File: config.mk
export PLATFORM = ihp-sg13g2
export DESIGN_NAME = vector_mem_sequencer
export DESIGN_NICKNAME = d
export VERILOG_FILES = /design/src/rtl/vector_mem_sequencer.sv
export SDC_FILE = /design/constraint.sdc
export NUM_CORES = 1
export LEC_CHECK = 0
export BUFFER_PORTS_ARGS = -buffer_cell sg13g2_buf_2
export CORE_ASPECT_RATIO = 0.5
export CORE_MARGIN = 35
export CORE_UTILIZATION = 50
export DETAILED_ROUTE_END_ITERATION = 10
export HOLD_SLACK_MARGIN = 0.02
export PLACE_DENSITY = 0.79
export SYNTH_ARGS = -nofsm -noshare
export SYNTH_HDL_FRONTEND = slang
export SYNTH_SLANG_ARGS = --single-unit
File: constraint.sdc
create_clock -name clk -period 1.3 [get_ports clk]
set_input_delay 0.13 -clock clk [delete_from_list [all_inputs] [get_ports clk]]
set_output_delay 0.13 -clock clk [all_outputs]
set_load 0.005 [all_outputs]
File: src/rtl/vector_mem_sequencer.sv
// Splits one vector load/store into DATA_W-wide beats on the memory stage's vector port,
// reassembling load beats into a full vector and stalling the pipeline while in flight.
module vector_mem_sequencer #(
    parameter int unsigned DATA_W = 32,
    parameter int unsigned VEC_W  = 128,
    parameter int unsigned STRIDE = 4
) (
    input  logic              clk,
    input  logic              reset,
    input  logic              start,
    input  logic              is_store,
    input  logic [31:0]       base_address,
    input  logic [VEC_W-1:0]  store_data,
    output logic [31:0]       mem_address,
    output logic              mem_we,
    output logic [DATA_W-1:0] mem_wdata,
    input  logic [DATA_W-1:0] mem_rdata,
    output logic [VEC_W-1:0]  load_data,
    output logic              busy,
    output logic              done,
    output logic              stall
);

    localparam int unsigned LANES  = VEC_W / DATA_W;
    localparam int unsigned BEAT_W = (LANES > 1) ? $clog2(LANES) : 1;
    localparam logic [BEAT_W-1:0] LastBeat = BEAT_W'(LANES - 1);

    typedef enum logic [2:0] {StIdle, StStore, StLoad, StDrain, StDone} state_e;

    state_e              state_q;
    logic [BEAT_W-1:0]   beat_q;
    logic [VEC_W-1:0]    vec_q;
    logic [31:0]         addr_q;
    logic [DATA_W-1:0]   wdata_q;
    logic                we_q;
    logic                busy_q;
    logic                done_q;
    logic [VEC_W-1:0]    load_q;

    logic [BEAT_W-1:0]   next_beat;
    logic [BEAT_W-1:0]   prev_beat;

    always_comb begin
        next_beat = beat_q + 1'b1;
        prev_beat = beat_q - 1'b1;
    end

    always_ff @(posedge clk) begin
        if (!reset) begin
            state_q <= StIdle;
            beat_q  <= '0;
            vec_q   <= '0;
            addr_q  <= '0;
            wdata_q <= '0;
            we_q    <= 1'b0;
            busy_q  <= 1'b0;
            done_q  <= 1'b0;
            // An aborted transfer keeps the last completed load result visible.
            if (!busy_q) begin
                load_q <= '0;
            end
        end else begin
            done_q <= 1'b0;
            case (state_q)
                StIdle, StDone: begin
                    if (start) begin
                        state_q <= is_store ? StStore : StLoad;
                        beat_q  <= '0;
                        vec_q   <= store_data;
                        addr_q  <= base_address;
                        wdata_q <= store_data[DATA_W-1:0];
                        we_q    <= is_store;
                        busy_q  <= 1'b1;
                    end else begin
                        state_q <= StIdle;
                    end
                end
                StStore: begin
                    if (beat_q == LastBeat) begin
                        state_q <= StDone;
                        we_q    <= 1'b0;
                        busy_q  <= 1'b0;
                        done_q  <= 1'b1;
                    end else begin
                        beat_q  <= next_beat;
                        addr_q  <= addr_q + 32'(STRIDE);
                        wdata_q <= vec_q[next_beat*DATA_W +: DATA_W];
                    end
                end
                StLoad: begin
                    // Read data lags its address by one cycle, so each beat captures the previous lane.
                    if (beat_q != '0) begin
                        vec_q[prev_beat*DATA_W +: DATA_W] <= mem_rdata;
                    end
                    if (beat_q == LastBeat) begin
                        state_q <= StDrain;
                    end else begin
                        beat_q <= next_beat;
                        addr_q <= addr_q + 32'(STRIDE);
                    end
                end
                StDrain: begin
                    load_q  <= {mem_rdata, vec_q[VEC_W-DATA_W-1:0]};
                    state_q <= StDone;
                    busy_q  <= 1'b0;
                    done_q  <= 1'b1;
                end
                default: begin
                    state_q <= StIdle;
                end
            endcase
        end
    end

    assign mem_address = addr_q;
    assign mem_we      = we_q & reset;
    assign mem_wdata   = wdata_q;
    assign load_data   = load_q;
    assign busy        = busy_q;
    assign done        = done_q;
    assign stall       = busy_q | (start & (state_q == StIdle));

endmodule

# After elaboration in Yosys (flattened, before gate mapping)
# Index checks and enable logic that the tools add are counted.
[totals]
reg_bits = 328
latch_bits = 0
ramBits = 0
rom_bits = 0
inputBits = 196
word_cells = 75
n_memories = 0
[classes]
n_addsub = 4
mul = 0
n_div = 0
magnitude_cmp = 0
n_eq_ne = 13
shifts = 3
mux = 28
bitwise = 3
n_reduce_logical = 15
[op_table]
columns = ["operator", "count"]
rows = [
  ["128-bit 2-to-1 mux", 5],
  ["128-bit case mux with 2 select lines", 1],
  ["128-bit bitwise mux", 1],
  ["32-bit 2-to-1 mux", 4],
  ["32-bit case mux with 2 select lines", 2],
  ["32-bit by 34-bit variable shift with 128-bit output (first input constant)", 1],
  ["128-bit by 8-bit variable part select with 32-bit output", 1],
  ["32-bit by 34-bit variable part select with 128-bit output", 1],
  ["7-bit negation with 34-bit output", 1],
  ["32-bit by 3-bit adder with 32-bit output (second input constant)", 1],
  ["3-bit AND reduction", 5],
  ["2-bit inequality test (second input constant)", 7],
  ["3-bit case mux with 4 select lines", 1],
  ["2-bit 2-to-1 mux", 4],
  ["2-bit nonzero test", 4],
  ["3-bit by 2-bit == test with 1-bit output (second input constant)", 2],
  ["3-bit 2-to-1 mux", 2],
  ["1-bit 2-to-1 mux", 4],
  ["1-bit case mux with 2 select lines", 2],
  ["2-bit case mux with 2 select lines", 1],
  ["2-bit AND reduction", 2],
  ["2-bit OR reduction", 2],
  ["3-bit by 1-bit == test with 1-bit output (second input constant)", 1],
  ["3-bit == test (second input constant)", 1],
  ["other kinds (9)", 10],
]

# Longest topological paths before layout
# Gate-level depths: netlist of the first run.
[depth]
depth_word = 6
depth_mapped = 10
depth_no_buf = 5

# Least setup slack after synthesis of the first run
# No wires, ideal clock.
[synth_path]
path_type = "flip-flop to flip-flop"
from = "reg addr_q[2], in the netlist mem_address[2]"
to = "reg addr_q[22], in the netlist mem_address[22]"
setup_time_ns = 0.127
arrival_time_ns = 1.085
slack_ns = 0.088
path_stages_with_launch = 9
period_less_slack_ns = 1.212
cell_sequence = "dfrbpq_1 -> buf_8 -> nand3_1 -> buf_4 -> nor4_2 -> buf_2 -> nand4_1 -> or3_1 -> a22oi_1"
[synth_between]
elab_chain_len = 3
[synth_rtl]
columns = ["element", "line", "rtl"]
rows = [
  ["start: declaration", "33", "logic [31:0] addr_q;"],
  ["start signal: assignment", "70", "addr_q <= base_address;"],
  ["start signal: assignment", "86", "addr_q <= addr_q + 32'(STRIDE);"],
  ["start signal: assignment", "99", "addr_q <= addr_q + 32'(STRIDE);"],
  ["32-bit by 3-bit adder with 32-bit output", "86, 99", ""],
  ["32-bit 2-to-1 mux", "79, 95", ""],
  ["32-bit case mux with 2 select lines", "64", "case (state_q)"],
]
# No other way between the ends. The select of a mux whose other input is x is not followed.
# A chain may end at the register's enable or synchronous reset.

# Final worst setup path of the first run
[layout_path]
from = "reg addr_q[9], in the netlist mem_address[9]"
to = "reg addr_q[21], in the netlist mem_address[21]"
# The elaborated chain is that of the path after synthesis.

==> results.txt, run 1 <==
Status: finished with violations
Sw Pwr: 5.098 mW
Worst VDD drop: 12.54 mV
# fillers: 2,403
Core area: 56,360 um2
MaxCap Viol Count: 0
Hold Violations, Final: 0
Vias: 15,850
Vias per cell: 6.021
RSZ-0062 raised after global routing: yes
Leading cell types in the layout, fill and taps excluded: buf_2, tiehi, dfrbpq_1
Largest net degree at the start of global routing: 9
Die height: 239.6 um
First-pass iteration count of the detailed router: 7
Worst skew pair latency: 0.28 ns
Crit Path Category: reg -> reg
# DRC: 0
Cell variety after synth: 36
Initial drt markers: 1,283
Starting Density: 0.5105
Clk pwr share: 0.348
Post-DRT Antenna Nets: 0
Post-DP HPWL: 68,190 um
CTS tree: built
CTS Buf Count: 50
Fin crit period: 1.333 ns
Fin Hold WS: 0.05353 ns
Area Growth Syn to Fin: 38.71%
Post-Syn Instances: 1,646
Slew headroom: 0.9183
Slowest stage delay, CP: 0.18 ns
Most frequent CP cell: nand4_1
I/O pins: 392
Crit path max-delay cell type: dfrbpq_1
First-pass GRT wire length: 122,200 um
Root buffer cell: buf_16
Power Density: 686.2 nW/um2
Storage cell area: 16,080 um2
# rows: 44
Crit path required time: 1.46 ns
Initial antenna violation count: 0
R2R Path End: mem_address[21]
CP max FO: 7
Combinational Power Share: 0.111
Avg WL per Cell: 33.06 um
Buffers on Ports: 391
Max-fanout violation count: 0
Net Sw Frac: 0.1861
Min-delay worst type: in -> reg
Sequential element share of the synthesized area: 0.5586
Reg power frac: 0.541
Most common cell after layout, fill and taps aside: buf_2
FF-to-FF setup slack: -0.03 ns
CP Data Arrival Time: 1.49 ns
Failing checks: setup timing
Period utilization: 1.025
Hold Startpoint: store_data[34]
Crit path launch type: flop
Synth Cell Area: 28,770 um2
Layout Utilization: 0.7081
Pint: 22.29 mW
GPL Wtd Cong: 0.5060
Diode count: 0
Vias in the first global route: 15,120
Synth Warn #: 1
Bufs and invs on worst path: 3
H-tree levels: 3
Clock slew seen by the registers of the worst setup and hold paths: 0.03 ns
Leak: 1349 nW
Hold endpoint: vec_q[34]
Max Transition Viols Final: 0
Drt total wl: 87,020 um
Gr ovfl total: 0
Post-layout worst setup margin: -0.03271 ns
Sink Count: 328
Die width: 409.3 um
CP Capture Type: flop
R2r startpoint: mem_address[9]
Largest delay share family, worst path: simple AND/OR/NAND/NOR gates
Share of cells above drive strength 1: 0.2280
Maximum clock insertion buffer count: 3
Tap cells: 0
Mean area per synthesized cell: 17.48 um2
Slew @ Worst Pin: 0.2049 ns
Synthesized flop and latch total: 328
Cells along the critical path: nand4_1 > buf_2 > nor4_2 > buf_4 > nand4_1 > buf_1 > a22oi_1 > nand2b_1
Fmax: 750.4 MHz
Footprint of the multi-input gates: 10,720 um2
Nets: 2,823
GRT Overall Usage: 0.1094
Worst Hold Path Cells: 3
Final setup fails: 1
Die footprint: 98,070 um2
Clk_skew: 0.006349 ns
Worst Reg-to-Reg Cells: 8
synth_stat cells:
library cell  instances  area, um2
buf_1                59      428.2
or4_1                 3      43.55
nor4_2                2      43.55
a221oi_1              7      101.6
dfrbpq_1            328      16070
a21oi_1             123       1116
nand2_2               3      32.66
nor2b_2               1      12.70
and2_1               20      181.4
buf_4                10      145.2
and3_1                4      50.80
nand3b_1              1      12.70
nand4_1              16      174.2
nor4_1                6      65.32
tiehi                 1      7.258
nor2_2                1      10.89
or3_1                 2      25.40
mux4_1               32       1219
nor2_1              181       1314
mux2_1               46      834.6
a21o_1               10      127.0
nor3_1              110      997.9
a22oi_1             143       1551
inv_1               142      772.9
nand2b_1             41      372.0
nand2_1             119      863.7
and4_1                3      43.55
nor3_2                2      32.66
inv_2                 1      7.258
buf_2                73      662.3
or2_1                 4      36.29
o21ai_1             118       1070
xor2_1                1      14.52
nor2b_1               8      72.58
buf_8                 2      47.17
nand3_1              23      208.7
layout make-up:
cell class	count	area share
clock buffers	57	0.06478
inverters	143	0.01955
multi-input cells	1030	0.2686
flip-flops and latches	328	0.4029
tie cells	328	0.05965
repair buffers	746	0.1846
stage by stage:
step | power [mW] | setup TNS [ns] | cell area, um2 | std cells | setup WS (ns)
global route | 28.03 | -1.458 | 39910 | 2632 | -0.1429
detailed placement | 17.66 | -0.1879 | 36080 | 2499 | -0.03136
finish | 27.39 | -0.03271 | 39910 | 2632 | -0.03271
CTS | 27.22 | -0.02671 | 39520 | 2612 | -0.01278
global placement | 17.58 | 0 | 36050 | 2495 | 0.01989
floorplan | 16.36 | 0 | 31150 | 1973 | 0.08756
flip-flops by register name, indices dropped and copies added (netlist names):
name and flops:
busy 1, beat_q 2, mem_wdata 32, vec_q 128, done 1, state_q 3
mem_address 32, we_q 1, load_data 128
per-layer routing:
layer / wire length, um / vias up / share of wire / GRT usage
Metal1: - / 7610 / - / -
Metal2: 51340 / 7377 / 0.59 / 0.3151
Metal3: 29060 / 855 / 0.33 / 0.1337
Metal4: 6612 / 4 / 0.076 / 0.007403
Metal5: 11 / - / 0.00013 / 0
power by group through the flow:
stage	Clock [mW]	Combinational (mW)	Sequential, mW
2_1_floorplan	0	1.56	14.8
3_3_place_gp	0	2.69	14.9
3_5_place_dp	0	2.75	14.9
4_1_cts	9.52	2.89	14.8
5_1_grt	9.89	3.28	14.9
6_report	9.53	3.04	14.8
timing repair:
action / CTS / global route
setup buffers: 8 / 21
resized for setup: 5 / 52
setup endpoints to repair: 35 / 188
endpoints found under the hold margin: 48 / 1
pin swaps: 5 / 23
hold buffers: 48 / 1
cell families (layout without fill, tap and decap cells):
family,count (synthesis),in the layout,synth area share
XOR/XNOR,1,1,0.0005046
AND/OR/NAND/NOR,550,550,0.1597
other,1,328,0.0002523
flip-flops,328,328,0.5586
buffers and inverters,287,946,0.07171
AO/OA/AOI/OAI,401,401,0.1379
multiplexers,78,78,0.07140
how the worst max path moves through the flow:
| stage | from | end | slack, ns | depth (start not counted) |
|---|---|---|---|---|
| after floorplan | mem_address[2] | mem_address[22] | 0.09 | 8 |
| after global placement | mem_address[10] | mem_address[24] | 0.02 | 8 |
| after detailed placement | state_q[1] | vec_q[20] | -0.03 | 8 |
| after CTS | state_q[0] | stall | -0.01 | 6 |
| after global routing | mem_address[10] | mem_address[21] | -0.14 | 8 |
| final | mem_address[9] | mem_address[21] | -0.03 | 8 |
worst min-delay path, delay by kind of cell:
kind,cells,cell delay [ns]
buffers and inverters,1,0.06
AOI/OAI and AO/OA,1,0.07
and+or+nand+nor,1,0.04
(Power assumes the default switching activity.)
==> run 2, diff against run 1 <==
Settings changed: CORE_UTILIZATION 50 to 55, PLACE_DENSITY 0.79 to 0.86.
==> run 2 against run 1 <==
The flow still finishes with violations (setup timing). Design area down 0.91%. Clock skew up 0.0072 ns. Routed wire length up 32%. Sequential share of layout area up 0.37 points. Utilization up 6.3 points. Die area down 7.0%. Maximum frequency down 10%. Global-route usage up 3.3 points. Critical endpoint unchanged. Largest power group unchanged.
==> results.txt, run 2 (synthesized netlist as in run 1, its figures left out) <==
Hold Violations, Final: 0 (unchanged)
Max-fanout violation count: 0 (unchanged)
Sink Count: 328 (unchanged)
Fmax: 674.9 MHz (-10%)
Slew headroom: 0.8961 (-0.02221)
R2R Path End: mem_address[21]
Buffers on Ports: 391 (unchanged)
Max Transition Viols Final: 0 (unchanged)
RSZ-0062 raised after global routing: yes
Die height: 231.7 um (-3.3%)
Post-layout worst setup margin: -0.1818 ns (-0.1491 ns)
Die footprint: 91,180 um2 (-7.0%)
Leading cell types in the layout, fill and taps excluded: buf_2, tiehi, dfrbpq_1
Share of cells above drive strength 1: 0.2355 (+0.007512)
Dpl ws: -0.05487 ns (-0.02351 ns)
CP max FO: 7 (unchanged)
Worst VDD drop: 37.31 mV (+200%)
Core area: 51,290 um2 (-9.0%)
Worst Hold Path Cells: 3 (unchanged)
I/O pins: 392 (unchanged)
Placed Cells: 2,494 (-0.20%)
Slew @ Worst Pin: 0.2606 ns (+0.05568 ns)
Min-delay worst type: in -> reg
FF-to-FF setup slack: -0.18 ns (-0.15 ns)
Nets: 2,790 (-1.2%)
Diode count: 0 (unchanged)
# DRC: 0 (unchanged)
H-tree levels: 3 (unchanged)
CP Capture Type: flop
CP Data Arrival Time: 1.63 ns (+0.14 ns)
CTS Buf Count: 50 (unchanged)
Root buffer cell: buf_16
Final Non-Filler Cells: 2,599 (-1.3%)
Power Density: 710.8 nW/um2 (+3.6%)
Vias: 18,790 (+19%)
Period utilization: 1.140 (+0.1147)
Crit Path Category: reg -> reg
First-pass GRT wire length: 146,300 um (+20%)
Vias in the first global route: 16,760 (+11%)
Worst skew pair latency: 0.29 ns (about the same)
Clk_skew: 0.01358 ns (+0.007228 ns)
GRT Overall Usage: 0.1420 (+0.03264)
Failing checks: setup timing
Initial drt markers: 2,595 (+100%)
Clock slew seen by the registers of the worst setup and hold paths: 0.03 ns (about the same)
Post-DRT Antenna Nets: 0 (unchanged)
Hold Startpoint: store_data[53]
Vias per cell: 7.229 (+20%)
Final setup fails: 102 (+101)
R2r startpoint: state_q[0]
Crit path launch type: flop
MaxCap Viol Count: 0 (unchanged)
First-pass iteration count of the detailed router: 5 (-2)
# rows: 42 (-4.5%)
Die width: 393.5 um (-3.9%)
Post-DP HPWL: 68,850 um (+0.97%)
Worst Reg-to-Reg Cells: 8 (unchanged)
Avg WL per Cell: 44.03 um (+33%)
Crit path required time: 1.45 ns (about the same)
CTS tree: built
Area Growth Syn to Fin: 37.44%
Initial antenna violation count: 0 (unchanged)
Drt total wl: 114,400 um (+32%)
Hold endpoint: vec_q[53]
Tap cells: 0 (unchanged)
Fin crit period: 1.482 ns (+0.1491 ns)
Status: finished with violations
GPL Wtd Cong: 0.4985 (-1.5%)
Largest net degree at the start of global routing: 9 (unchanged)
Leak: 1112 nW (-18%)
Maximum clock insertion buffer count: 3 (unchanged)
Starting Density: 0.5610 (+0.05053)
Most common cell after layout, fill and taps aside: buf_2
Gr ovfl total: 0 (unchanged)
## run 2: cell count changes in the layout (fill, tap and decap cells not counted), moves of 4 or more
| cell | before | now |
|---|---|---|
| buf_1 | 185 | 171 |
| buf_8 | 30 | 26 |
| dlygate4sd3_1 | 49 | 29 |
| nor3_1 | 107 | 100 |
| nor3_2 | 5 | 12 |
| buf_2 | 467 | 452 |
| buf_4 | 13 | 35 |
## run 2: per-layer routing
layer	part of all wire	GRT usage	wire length, um
Metal4	0.22	0.04430	25130
Metal3	0.32	0.1658	36420
Metal2	0.46	0.3843	52470
Metal5	0.0036	0.0001485	414
## run 2: cell type report
| class | instances | area, um2 |
|---|---|---|
| Fill cell | 1712 | 11740 |
| Multi-Input combinational cell | 1030 | 10780 |
| Clock buffer | 57 | 2586 |
| Inverter | 143 | 780.2 |
| Tie cell | 328 | 2380 |
| Sequential cell | 328 | 16080 |
| Timing Repair Buffer | 713 | 6936 |
## run 2: worst max path at each step
stage	from	to	slack, ns	cells after the start
after floorplan	mem_address[2]	mem_address[22]	0.09	8
after global placement	mem_address[10]	mem_address[17]	0.03	7
after detailed placement	mem_address[10]	mem_address[16]	-0.05	7
after CTS	state_q[1]	vec_q[41]	0.002	7
after global routing	state_q[0]	mem_address[21]	-0.15	8
final	state_q[0]	mem_address[21]	-0.18	8
## run 2: what timing repair did
item,4_1_cts,5_1_grt
pin swaps,7,18
endpoints found under the hold margin,27,2
resized for setup,33,59
setup buffers,3,17
endpoints found under the setup margin,121,227
hold buffers,27,2
## run 2: report_power, final
part	internal [mW]	switching [mW]
Clock	6.38	3.52
Combinational	1.39	1.94
Sequential	14.5	0.400
Total	22.2	5.87
## run 2: critical path, stage by stage, from the launching register on
cell      delay (ns)
dfrbpq_2        0.22
buf_1           0.11
xor2_1          0.13
a22oi_1         0.21
buf_8           0.15
buf_8           0.08
mux2_1          0.17
a22oi_1         0.15
nand2b_1        0.11
## run 2: through the flow
| stage | total power, mW | cell area [um2] | setup TNS [ns] | utilization | hold slack [ns] |
|---|---|---|---|---|---|
| final | 28.11 | 39550 | -3.997 | 0.7711 | 0.05029 |
| after global routing | 28.46 | 39550 | -5.048 | 0.7711 | 0.01752 |
| after CTS | 27.22 | 39100 | 0 | 0.7624 | 0.02062 |
| after detailed placement | 17.61 | 35900 | -0.1669 | 0.7000 | 0.2910 |
| after global placement | 17.52 | 35890 | 0 | 0.6999 | 0.2820 |
| after floorplan | 16.36 | 31150 | 0 | - | 0.2358 |
